**config.mk**
```make
export PLATFORM = asap7
export DESIGN_NAME = ps2_keycode_source
export DESIGN_NICKNAME = d
export VERILOG_FILES = /design/src/rtl/ps2_keycode_source.sv
export SDC_FILE = /design/constraint.sdc
export NUM_CORES = 1
export LEC_CHECK = 0
export BUFFER_PORTS_ARGS = -buffer_cell BUFx2_ASAP7_75t_R
export CAP_MARGIN = 20
export CORE_UTILIZATION = 65
export CORNER = TC
export DETAILED_ROUTE_END_ITERATION = 10
export GPL_ROUTABILITY_DRIVEN = 1
export PLACE_DENSITY = 0.85
export SLEW_MARGIN = 20
export SYNTH_ARGS = -nofsm -noshare
export SYNTH_HDL_FRONTEND = slang
export SYNTH_SLANG_ARGS = --single-unit
```
**constraint.sdc**
```tcl
# times in ps, capacitances in fF
create_clock -name Clk -period 830 [get_ports Clk]
set_clock_uncertainty 5 [all_clocks]
set_input_delay 166 -clock Clk [delete_from_list [all_inputs] [get_ports Clk]]
set_output_delay 166 -clock Clk [all_outputs]
set_load 5 [all_outputs]
```
**src/rtl/ps2_keycode_source.sv**
```systemverilog
// rtl/ps2_keycode_source.sv - PS/2 keyboard frame receiver producing keycode/keyPress for game logic
//
// Ports:
//   Clk       system clock, rising edge
//   Reset     synchronous, active-high
//   ps2_clk   raw PS/2 clock pin (asynchronous)
//   ps2_data  raw PS/2 data pin (asynchronous)
//   keycode   last accepted scan code (make or break target)
//   keyPress  high while the key in keycode is held
//   keyValid  one-cycle pulse when keycode/keyPress update
//   frameErr  one-cycle pulse on start, parity, stop or timeout error
//
// Build option: PS2_EXTENDED_EN - decode E0-prefixed codes like normal codes
//   (the E0 is dropped, so arrow keys alias keypad keys); when undefined,
//   scan codes completed after an E0 prefix are discarded.

module ps2_keycode_source #(
    parameter int TIMEOUT_CYCLES = 50000
) (
    input  logic       Clk,
    input  logic       Reset,
    input  logic       ps2_clk,
    input  logic       ps2_data,
    output logic [7:0] keycode,
    output logic       keyPress,
    output logic       keyValid,
    output logic       frameErr
);

    localparam logic [16:0] TIMEOUT_LIMIT = 17'(TIMEOUT_CYCLES);
    localparam logic [7:0]  BREAK_PREFIX  = 8'hF0;
    localparam logic [7:0]  EXT_PREFIX    = 8'hE0;

`ifdef PS2_EXTENDED_EN
    localparam logic EXT_DECODE = 1'b1;
`else
    localparam logic EXT_DECODE = 1'b0;
`endif

    typedef enum logic [1:0] {
        IDLE,
        DATA,
        PARITY,
        STOP
    } frame_state_t;

    frame_state_t state;

    // Two-flop synchronisers; index 1 is the synchronised value.
    logic [1:0]  clk_sync;
    logic [1:0]  data_sync;
    logic        clk_prev;
    logic        ps2_fall;
    logic        data_bit;

    logic [7:0]  shift_reg;
    logic [2:0]  bit_cnt;
    logic        parity_ok;
    logic        brk;
    logic        ext;
    logic [16:0] timeout_cnt;

    always_ff @(posedge Clk) begin
        if (Reset) begin
            clk_sync  <= 2'b11;
            data_sync <= 2'b11;
            clk_prev  <= 1'b1;
        end else begin
            clk_sync  <= {clk_sync[0], ps2_clk};
            data_sync <= {data_sync[0], ps2_data};
            clk_prev  <= clk_sync[1];
        end
    end

    assign ps2_fall = clk_prev & ~clk_sync[1];
    assign data_bit = data_sync[1];

    always_ff @(posedge Clk) begin
        if (Reset) begin
            state       <= IDLE;
            shift_reg   <= '0;
            bit_cnt     <= '0;
            parity_ok   <= 1'b0;
            brk         <= 1'b0;
            ext         <= 1'b0;
            timeout_cnt <= '0;
            keycode     <= 8'h00;
            keyPress    <= 1'b0;
            keyValid    <= 1'b0;
            frameErr    <= 1'b0;
        end else begin
            keyValid <= 1'b0;
            frameErr <= 1'b0;

            if (state == IDLE || ps2_fall) begin
                timeout_cnt <= '0;
            end else begin
                timeout_cnt <= timeout_cnt + 17'd1;
            end

            case (state)
                IDLE: begin
                    if (ps2_fall) begin
                        if (!data_bit) begin
                            state   <= DATA;
                            bit_cnt <= '0;
                        end else begin
                            // A falling edge with data high cannot be a start bit.
                            frameErr <= 1'b1;
                            brk      <= 1'b0;
                            ext      <= 1'b0;
                        end
                    end
                end

                DATA: begin
                    if (ps2_fall) begin
                        // LSB arrives first, so shift right and insert at the top.
                        shift_reg <= {data_bit, shift_reg[7:1]};
                        bit_cnt   <= bit_cnt + 3'd1;
                        if (bit_cnt == 3'd7) begin
                            state <= PARITY;
                        end
                    end
                end

                PARITY: begin
                    if (ps2_fall) begin
                        // Odd parity: data plus parity bit carry an odd count of ones.
                        parity_ok <= ^{shift_reg, data_bit};
                        state     <= STOP;
                    end
                end

                STOP: begin
                    if (ps2_fall) begin
                        state <= IDLE;
                        if (parity_ok && data_bit) begin
                            if (shift_reg == BREAK_PREFIX) begin
                                brk <= 1'b1;
                            end else if (shift_reg == EXT_PREFIX) begin
                                ext <= 1'b1;
                            end else begin
                                brk <= 1'b0;
                                ext <= 1'b0;
                                if (!ext || EXT_DECODE) begin
                                    if (!brk) begin
                                        keycode  <= shift_reg;
                                        keyPress <= 1'b1;
                                        keyValid <= 1'b1;
                                    end else if (shift_reg == keycode) begin
                                        // Releases of keys other than the held one are ignored.
                                        keyPress <= 1'b0;
                                        keyValid <= 1'b1;
                                    end
                                end
                            end
                        end else begin
                            frameErr <= 1'b1;
                            brk      <= 1'b0;
                            ext      <= 1'b0;
                        end
                    end
                end

                default: state <= IDLE;
            endcase

            // Abandon a stalled frame; a coincident edge takes priority.
            if (state != IDLE && !ps2_fall && timeout_cnt == TIMEOUT_LIMIT) begin
                state     <= IDLE;
                frameErr  <= 1'b1;
                brk       <= 1'b0;
                ext       <= 1'b0;
                shift_reg <= '0;
                bit_cnt   <= '0;
            end
        end
    end

endmodule

```
==> results.md, run 1 <==
- The worst slew margin relative to its limit is 0.518.
- The initial utilization of the core area, before any placement, comes to 0.670.
- The largest net degree at the start of global routing is 19.
- The total length of routed M3 wires is 227 µm.
- The final routed DRC violation total is 0.
- The mapped netlist covers roughly 33 µm².
- By startpoint and endpoint, the worst setup path is classified as reg2reg.
- The total M4 wirelength after detailed routing is approximately 40 µm.
- After synthesis, the cell types taking the most area are DFFHQNx1 43%, NAND2x1 9.2%, XNOR2x2 7.7%, OA211x2 7.4%, AND3x1 5.0%.
- The finished layout holds 310 standard cells, fillers aside.
- Setup repair after global routing left no endpoint under its margin.
- STA classifies the critical path startpoint as a register.
- The clock latency reported for the late side of the worst-skew pair is approximately 57 ps.
- The flow ran to the end, and the final reports show no timing, DRC or antenna violations.
- Setup violations remaining at the end of the flow were counted as 0.
- The register with the most flip-flops in the layout has 17 of them.
- For this design, the CTS-stage hold fixing added 0 buffers.
- By count the netlist is led by 49 x DFFHQNx1, 35 x NAND2x1, 31 x INVx1.
- Detailed placement ended at an HPWL of 346 µm.
- The total congestion overflow is 0.
- Counting I/O delays and the setup requirement, the final critical path takes 356 ps.
- The number of top-level pins is 15.
- The multi-input combinational cells in the finished layout cover a total of 16.5 µm².
- The via count of the first global-routing pass came to between 1,500 and 2,000.
- The maximum ir drop on the vdd rail is 1.25 mV.
- Routability-driven placement finished with a final weighted congestion of 0.511.
- The number of CTS-inserted buffers is 5.
- Max-cap violations in this run came to 0.
- The number of instances resized during post-cts repair is 0.
- The first-pass GRT wire length is around 800 µm.
- The biggest area contributor in the post-synthesis netlist is DFFHQNx1.
- The count of clock tree sinks is 49.
- Static timing analysis puts the maximum clock frequency at 2.81 GHz.
- The final hold violation count is 0.
- The first-pass iteration count of the detailed router is 3.
- From bottom edge to top edge, the die measures 9.15 µm.
- The layout has 240 filler cells.
- The instance count after placement with tap cells included is 302.
- STA puts the critical path data required time at between 800 and 900 ps.
- The routed design has 478 µm of wire.
- The floorplan step defined a die boundary enclosing 83.8 µm².
- The die width is around 9.2 µm.
- The detail-routed via count per cell is 6.42.
- The site row count is 26.
- The leading cell type by number of instances after synthesis is DFFHQNx1.
- Of the available clock period, the critical path in the final layout requires 0.429.
- The total routing resource utilization after global routing is 0.0721.
- The H-tree depth is 2.
- Summing all flip-flop and latch instances after layout gives between 10 and 15 µm².
- The maximum clock insertion buffer count is 2.
- The count of antenna diodes in the layout is 0.
- In this run the standard cell core region covers roughly 50 µm².
- The cell area power density is ~3200 nW/µm².
- The endpoint class of the critical path is a register.
- The tree is rooted in a BUFx2.
- The sequential share of the synthesized area is 0.430.
- Along the worst path, the maximum fanout reaches 7.
- Data on the critical path arrives at its endpoint at 398 ps.
- The final layout contains 261 nets.
- Buffers placed on the I/O ports in this run total 14.
- The area growth from synthesis to layout is 7.10%.
- In the final routing, the length of wire on M2 measures 202 µm.
- In this run the static leakage power is between 0.03 and 0.04 µW.
- The residual antenna-violating net count after detailed routing is 0.
- The count of synthesis-stage warnings from yosys is 1.
- The share of Yosys cell area claimed by the top area cell type is 0.430.
- The mean cell area of the mapped netlist is roughly 0.13 µm².
- The most used flip-flop cell after synthesis is DFFHQNx1.
- When the netlist entered floorplanning its net count stood at between 200 and 300.
- At the pin with the least slew margin, the transition time is roughly 150 ps.
- The per-cell routed wire length is 1.54 µm.
- Buffers added to address setup during post-CTS repair amount to 0.
- The type of the most critical hold path is reg2reg.
- Of the cells placed in the final design, the portion with a size suffix greater than 1 is 0.318.
- TritonCTS built the clock tree.
- The violation count after the first detailed-route iteration is 32.
- The number of max-slew violations in the final report is 0.
- Clock-pin slew was measured on the worst setup and hold paths at 41 ps.
- The gate count of the mapped netlist is about 250.
- The share of flip-flops with an asynchronous set or reset after synthesis is 0.
- The via count is ~2,000.
- The number of synthesized register bits is between 40 and 50.
- The aggregate negative setup slack is 0 ps.
- The number of unique standard cell types used by synthesis is 23.
-- critical path, stage by stage, from the launching register on --
cell      delay, ps
DFFHQNx1         78
OR5x1            71
OR5x1            76
OR5x1            59
XOR2x2           38
AND2x4           18
-- cell families (layout without fill, tap and decap cells) --
kind of cell | Yosys count | count (layout) | synth area share
simple gates | 97 | 97 | 0.270
flops | 49 | 49 | 0.430
buf+inv | 46 | 53 | 0.0745
compound gates | 39 | 39 | 0.130
xor+xnor | 20 | 20 | 0.0964
-- placed cells by master (no fill, tap or decap), types with 4 or more instances in the layout --
master,n
DFFHQNx1,49
NAND2x1,35
INVx1,31
OA211x2,21
BUFx2,21
AND3x1,19
XNOR2x2,16
OR3x1,9
OR2x2,7
OA21x2,6
OAI21x1,6
AND2x2,5
AO21x1,5
XOR2x2,4
OR5x1,4
OR4x1,4
AND5x1,4
NOR2x1,4
AND4x1,4
-- layout make-up --
type	count	share of cell area
Timing Repair Buffer	14	0.0287
Tap cell	52	0.0426
Multi-Input combinational cell	156	0.463
Sequential cell	49	0.401
Clock buffer	8	0.0266
Inverter	31	0.0381
-- through the flow --
stage	hold WS [ps]	instance area (µm²)	power (µW)	setup WS, ps	utilization
global route	42.9	35.6	117	469	0.717
CTS	41.8	35.6	115	475	0.717
global placement	43.2	34.7	76.5	468	0.698
finish	41.3	35.6	115	474	0.717
floorplan	40.7	33.3	75.9	498	-
detailed placement	41.0	34.7	76.5	467	0.698
-- metal layers --
layer / vias up / GRT usage / part of all wire
M5: 0 / 0.0175 / 0.015
M1: 847 / - / -
M4: 8 / 0.0283 / 0.084
M2: 1049 / 0.168 / 0.42
M7: - / 0 / 0
M6: 0 / 0 / 0
M3: 87 / 0.137 / 0.47
-- worst paths after layout --
| check | from | endpoint | slack [ps] | depth (start not counted) |
|---|---|---|---|---|
| min reg2reg | clk_sync[0] | clk_sync[1] | 41 | 1 |
| max reg2reg | timeout_cnt[0] | timeout_cnt[16] | 474 | 5 |
| max | timeout_cnt[0] | timeout_cnt[16] | 474 | 5 |
| min | clk_sync[0] | clk_sync[1] | 41 | 1 |
-- power breakdown --
| part | internal [µW] | switching (µW) |
|---|---|---|
| clock | 20.4 | 21.4 |
| combinational | 1.35 | 1.79 |
| sequential | 69.6 | 0.451 |
| total | 91.4 | 23.7 |
Note: power is estimated with default switching activity, not from simulation.
==> inputs of run 2 (changes only) <==
--- a/config.mk
+++ b/config.mk
@@ -7,11 +7,11 @@
 export LEC_CHECK = 0
 export BUFFER_PORTS_ARGS = -buffer_cell BUFx2_ASAP7_75t_R
 export CAP_MARGIN = 20
-export CORE_UTILIZATION = 65
+export CORE_UTILIZATION = 54
 export CORNER = TC
 export DETAILED_ROUTE_END_ITERATION = 10
 export GPL_ROUTABILITY_DRIVEN = 1
-export PLACE_DENSITY = 0.85
+export PLACE_DENSITY = 0.76
 export SLEW_MARGIN = 20
 export SYNTH_ARGS = -nofsm -noshare
 export SYNTH_HDL_FRONTEND = slang
==> constraint.sdc (replaced) <==
# times in ps, capacitances in fF
create_clock -name Clk -period 320 [get_ports Clk]
set_clock_uncertainty 5 [all_clocks]
set_input_delay 64 -clock Clk [delete_from_list [all_inputs] [get_ports Clk]]
set_output_delay 64 -clock Clk [all_outputs]
set_load 5 [all_outputs]
==> results.md, run 2 (synthesized netlist as in run 1, its figures left out) <==
- The total die area is just under 100 µm².
- The H-tree depth is 2.
- Setup repair after global routing left no endpoint under its margin.
- In this run the critical register-to-register path is captured at timeout_cnt[15].
- Across every metal layer, demand over resource in global routing totals 0.0660.
- In this run, post-CTS hold repair placed 0 buffers.
- The most frequent standard cell in the layout excluding fill and tap cells is DFFHQNx1.
- The internal portion of the total power is about 230 µW.
- Across the VDD grid, the largest voltage drop is 2.06 mV.
- The standby leakage power is roughly 0.038 µW.
- In this run the worst path has a maximum fanout of 6.
- The cell at the root of the clock tree is BUFx2.
- The worst setup path is of the reg2reg kind.
- Clock-pin slew was measured on the worst setup and hold paths at between 40 and 50 ps.
- After routing the design area is between 30 and 40 µm².
- The reported net switching power is between 60 and 70 µW.
- The slew of the pin with the lowest slew margin is approximately 92 ps.
- The area occupied by registers is roughly 14 µm².
- The proportion of power drawn by flip-flops and latches is 0.600.
- The final routed DRC violation total is 0.
- The total of fill cells in the finished design is approximately 340.
- The critical path goes through OR5x1, OR5x1, BUFx3, OR4x1, NAND2x1, AND3x1.
- In this run the core area contains 28 standard-cell rows.
- The run finished with clean final reports.
- In this run the deepest clock path goes through 2 buffers.
- STA puts the critical path data required time at about 370 ps.
- The post-detailed-placement cell area is about 36 µm².
- Port buffering added 14 buffers.
- The part of the power in combinational logic is 0.030.
- The routability congestion estimate from global placement is about 0.53.
- The clock tree from TritonCTS is done.
- The arrival time of data at the critical path endpoint is between 300 and 400 ps.
- The maximum clock frequency is 3.24 GHz.
- The clock drives about 50 sinks.
- The total congestion overflow is 0.
- The largest net degree at the start of global routing is 18.
- The via count of the first global-routing pass is around 1,900.
- For the worst-skew pair, the clock arrives at the later sink with an insertion delay of 60 ps.
- The tool flagged a number of max-cap violations equal to 0.
- The library cells used most frequently in the layout, excluding fill and tap cells, are 49 x DFFHQNx1, 35 x NAND2x1, 31 x INVx1.
- In this run the worst hold path is classified as in2reg.
- The violation count after the first detailed-route iteration is 37.
- In the final layout, the share of cells above drive strength 1 is 0.360.
- In this run the register-to-register setup slack is 11 ps.
- In this run the critical register-to-register path is launched from timeout_cnt[0].
- The number of buffers and inverters on the critical path is 1.
- The die span in y is about 9.8 µm.
- The final hold violation count is 0.
- The worst hold path begins at Reset.
- The worst hold path endpoint is keyPress.
- The worst setup path is launched from a register.
- The number of cells on the worst reg-to-reg path is 6.
- The smallest clock period supported by the final layout is computed as ~300 ps.
- Gates resized during post-CTS repair numbered 0.
- The register with the most flip-flops in the layout has 17 of them.
- The number of CTS-inserted buffers is 5.
- The cell area power density is roughly 8100 nW/µm².
- The initial core utilization is 0.566.
- 0 antenna diodes ended up in the layout.
- The cell seen most often among critical-path stages is OR5x1.
- The worst setup path is captured at a register.
- The number of setup buffers added after CTS is 0.
- Of the total power, the share spent switching nets is 0.224.
- The category of cells accounting for the largest share of critical-path delay is simple AND/OR/NAND/NOR gates.
- From left edge to right edge, the die measures between 9 and 10 µm.
- The detailed placer's ending HPWL is roughly 360 µm.
- The number of setup violations in the final report is 0.
- In the finished design, the share of the clock period the worst path needs comes to 0.965.
- For this run, the slowest stage of the critical path takes about 78 ps.
- The first detailed-routing pass took 4 iterations.
- The area growth from synthesis to layout is 12.0%.
- The number of top-level pins is 15.
- The fraction of power consumed by the clock network is 0.371.
- Once detail routing completed, the nets flagged for antenna violations numbered 0.
- After floorplanning, the core was sized to cover roughly 60 µm².
- The number of max-slew violations in the final report is 0.
- Counting buffers and inverters, the worst setup path is 6 cells deep.
- The worst hold path passes through 2 cells.
- The worst hold slack after final layout is between 10 and 15 ps.
- The multi-input combinational cells in the finished layout cover a total of approximately 16 µm².
- The net count of the finished layout is between 200 and 300.
- The total wirelength of the detailed-routed design is 500 µm.
- The library cell contributing the largest single delay on the critical path is DFFHQNx1.
- The first-pass GRT wire length is 836 µm.
- The worst pin sits at a relative slew slack of 0.712.
- The via count is about 2,100.
- After detailed routing, the average wire length per cell comes to ~1.5 µm.
- After detailed routing, the number of vias per cell comes to 6.27.
==> run 2: how the worst max path moves through the flow <==
stage | start | to | slack [ps]
after floorplan | timeout_cnt[1] | timeout_cnt[16] | -8
after global placement | timeout_cnt[0] | timeout_cnt[15] | 19
after detailed placement | timeout_cnt[0] | timeout_cnt[15] | 16
after CTS | timeout_cnt[0] | timeout_cnt[15] | 13
after global routing | timeout_cnt[0] | timeout_cnt[15] | 6
final | timeout_cnt[0] | timeout_cnt[15] | 11
==> run 2: power by group through the flow <==
stage / Combinational [µW] / Sequential [µW] / Clock [µW]
after CTS: 8.96 / 181 / 113
after floorplan: 7.16 / 190 / 0
after global routing: 9.47 / 182 / 117
after global placement: 8.87 / 190 / 0
after detailed placement: 8.97 / 190 / 0
final: 9.02 / 181 / 112
==> run 2: final cells by class <==
cell class,count,share of cell area
Clock inverter,2,0.00470
Clock buffer,6,0.0215
Multi-Input combinational cell,156,0.443
Inverter,31,0.0364
Sequential cell,49,0.384
Timing Repair Buffer,31,0.0673
Tap cell,56,0.0438
==> run 2: metal layers <==
metal	vias up	track usage	routed length (µm)
M1	881	-	-
M2	1122	0.156	224
M3	64	0.122	236
M4	8	0.0262	30
M5	0	0.0191	8
M6	0	0	0
M7	-	0	0
==> run 2: metrics by stage <==
| step | total power (µW) | TNS, ps | instances | setup slack, ps | utilization |
|---|---|---|---|---|---|
| after floorplan | 197 | -8.46 | 251 | -8.46 | - |
| after global placement | 199 | 0 | 323 | 19.4 | 0.617 |
| after detailed placement | 199 | 0 | 323 | 15.8 | 0.617 |
| after CTS | 304 | 0 | 331 | 13.0 | 0.634 |
| after global routing | 308 | 0 | 331 | 5.55 | 0.634 |
| final | 303 | 0 | 331 | 11.3 | 0.634 |
==> inputs of run 3 (changes only) <==
--- a/config.mk
+++ b/config.mk
@@ -12,6 +12,7 @@
 export DETAILED_ROUTE_END_ITERATION = 10
 export GPL_ROUTABILITY_DRIVEN = 1
 export PLACE_DENSITY = 0.76
+export SETUP_SLACK_MARGIN = 50.0
 export SLEW_MARGIN = 20
 export SYNTH_ARGS = -nofsm -noshare
 export SYNTH_HDL_FRONTEND = slang
==> results.md, run 3 (synthesized netlist as in run 1, its figures left out) <==
- The run finished with clean final reports.
- On the critical path the largest part of the delay comes from simple AND/OR/NAND/NOR gates.
- The worst setup slack before clock tree synthesis is between 20 and 25 ps.
- In the layout the commonest cells are 48 x DFFHQNx1, 35 x NAND2x1, 31 x INVx1.
- The minimum clock period after layout is roughly 290 ps.
- The number of input and output port buffers inserted is 14.
- The worst slew margin relative to its limit is 0.809.
- The die span in y is between 9 and 10 µm.
- The via count of the first global-routing pass is around 2,000.
- The most frequent standard cell in the layout excluding fill and tap cells is DFFHQNx1.
- After the last flow step, the layout net total stands at slightly below 300.
- Setup violations remaining at the end of the flow were counted as 0.
- At the end of routability-driven placement, the weighted congestion stood at 0.539.
- Setup repair after global routing could not meet its margin everywhere.
- The standby leakage power is 0.0402 µW.
- The final hold violation count is 0.
- The area of the core is about 60 µm².
- The number of flip-flops in the largest register is 17.
- The share of post-route cells with drive strength above 1 is 0.394.
- After detailed routing, the average wire length per cell comes to between 1.5 and 2 µm.
- The maximum clock frequency is around 3.5 GHz.
- The tightest min-delay check is of the in2reg type.
- The tool flagged a number of max-cap violations equal to 0.
- The critical path start-end classification is reg2reg.
- After layout, the worst setup slack is between 30 and 40 ps.
- The first detailed-routing pass ran for 3 iterations.
- The depth of the worst register-to-register path is 5.
- The total buffers and inverters traversed by the critical path is 0.
- The H-tree depth is 2.
- The maximum ir drop on the vdd rail is 1.97 mV.
- For this design the top-level I/O count stands at 15.
- The number of gates on the worst path with buffers counted is 5.
- After routing the design area is between 30 and 40 µm².
- Clock-pin slew was measured on the worst setup and hold paths at between 40 and 50 ps.
- At the pin with the least slew margin, the transition time is between 60 and 70 ps.
- In this design, the critical path's most frequently occurring cell is OR5x1.
- The instance count after placement with tap cells included is approximately 320.
- The final standard cell utilization of the core is 0.652.
- The number of CTS-inserted buffers is 5.
- STA classifies the critical path startpoint as a register.
- From left edge to right edge, the die measures 9.85 µm.
- The root buffer cell chosen for the clock tree is BUFx2.
- The worst hold path passes through 2 cells.
- The detail-routed via count per cell is roughly 6.2.
- In the final layout, the multi-input gates occupy between 15 and 20 µm².
- The total wirelength of the detailed-routed design is around 500 µm.
- Summed over all nets, the half-perimeter wirelength after detailed placement is between 300 and 400 µm.
- The repair_antennas step left the layout with diodes totalling 0.
- The non-filler instance count after layout is 340.
- The worst-path maximum fanout is 3.
- The clock net in this run drives a total of 49 sinks.
- Compared with the post-synthesis result, the final layout area differs by 15.2%.
- Dividing total power by cell area gives a power density of 7140 nW/µm².
- The clock latency reported for the late side of the worst-skew pair is 56 ps.
- After detailed routing, the number of remaining DRC violations is 0.
- The initial core utilization is 0.566.
- After clock tree synthesis, the flow added hold-fix buffers numbering 0.
- Across all layers, the routed design uses about 2,100 vias.
- The arrival time of data at the critical path endpoint is between 300 and 400 ps.
- The worst hold slack after final layout is roughly 18 ps.
- The largest net degree at the start of global routing is 18.
- The residual antenna-violating net count after detailed routing is 0.
- The critical path's largest stage delay is 61 ps.
- Across every metal layer, demand over resource in global routing totals 0.0680.
- The number of max-slew violations in the final report is 0.
- TritonCTS built the clock tree.
- The clock passes through at most 2 buffers.
- The worst setup path is captured at a register.
- The critical path data required time is 364 ps.
- The post-detailed-placement cell area is 36.4 µm².
- After global routing the overflow that remains totals 0.
- The first global-routing pass estimated 865 µm of wire.
- The library cell contributing the largest single delay on the critical path is DFFHQNx1.
- Traced cell by cell, the critical path runs through OR5x1, OR5x1, OR5x1, XOR2x2, AND2x4.
- The area occupied by registers is 14.3 µm².
- Dividing the final minimum period by the clock period gives 0.902.
- After the first detailed-routing iteration, the DRC count stood at between 50 and 60.
- The total die area is 97.0 µm².
- The site row count is 28.
- After filler insertion, the fill cell instance count of the layout stands at ~290.
run 3: layer usage:
layer  track usage  wire, µm
M6               0         0
M3           0.130       241
M5          0.0160         6
M7               0         0
M2           0.162       233
M4          0.0221        30
run 3: per-stage QoR:
stage / total power, µW / setup TNS [ps]
after global placement: 199 / 0
after CTS: 274 / 0
after floorplan: 197 / -8.23
after global routing: 278 / 0
final: 273 / 0
after detailed placement: 199 / 0
run 3: cell type report:
cell class,instances,area share
repair buffers,41,0.0929
flip-flops and latches,49,0.373
multi-input cells,157,0.441
well taps,56,0.0426
clock buffers,6,0.0148
inverters,31,0.0354
run 3: repair_timing:
item	CTS	global route
resized for setup	5	0
setup endpoints to repair	21	11
gates cloned	1	0
pin swaps	8	8
setup buffers	9	2
run 3: where the power goes:
group	total [µW]	internal, µW	switching, µW	leakage (µW)
combinational	9.50	4.04	5.43	0.0288
clock	82.4	29.2	53.2	0.000648
sequential	182	181	0.980	0.0108
run 3: worst paths after layout:
kind                        from               to  slack, ps
hold reg to reg      clk_sync[0]      clk_sync[1]         42
hold / removal             Reset         keyPress         18
setup / recovery  timeout_cnt[0]  timeout_cnt[16]         31
setup reg to reg  timeout_cnt[0]  timeout_cnt[16]         31
run 3: worst reg2reg max path, delay by kind of cell (launching register included):
| kind | cells | stage delay, ps |
|---|---|---|
| flip-flops | 1 | 61 |
| AND/OR/NAND/NOR | 4 | 180 |
| XOR/XNOR | 1 | 37 |
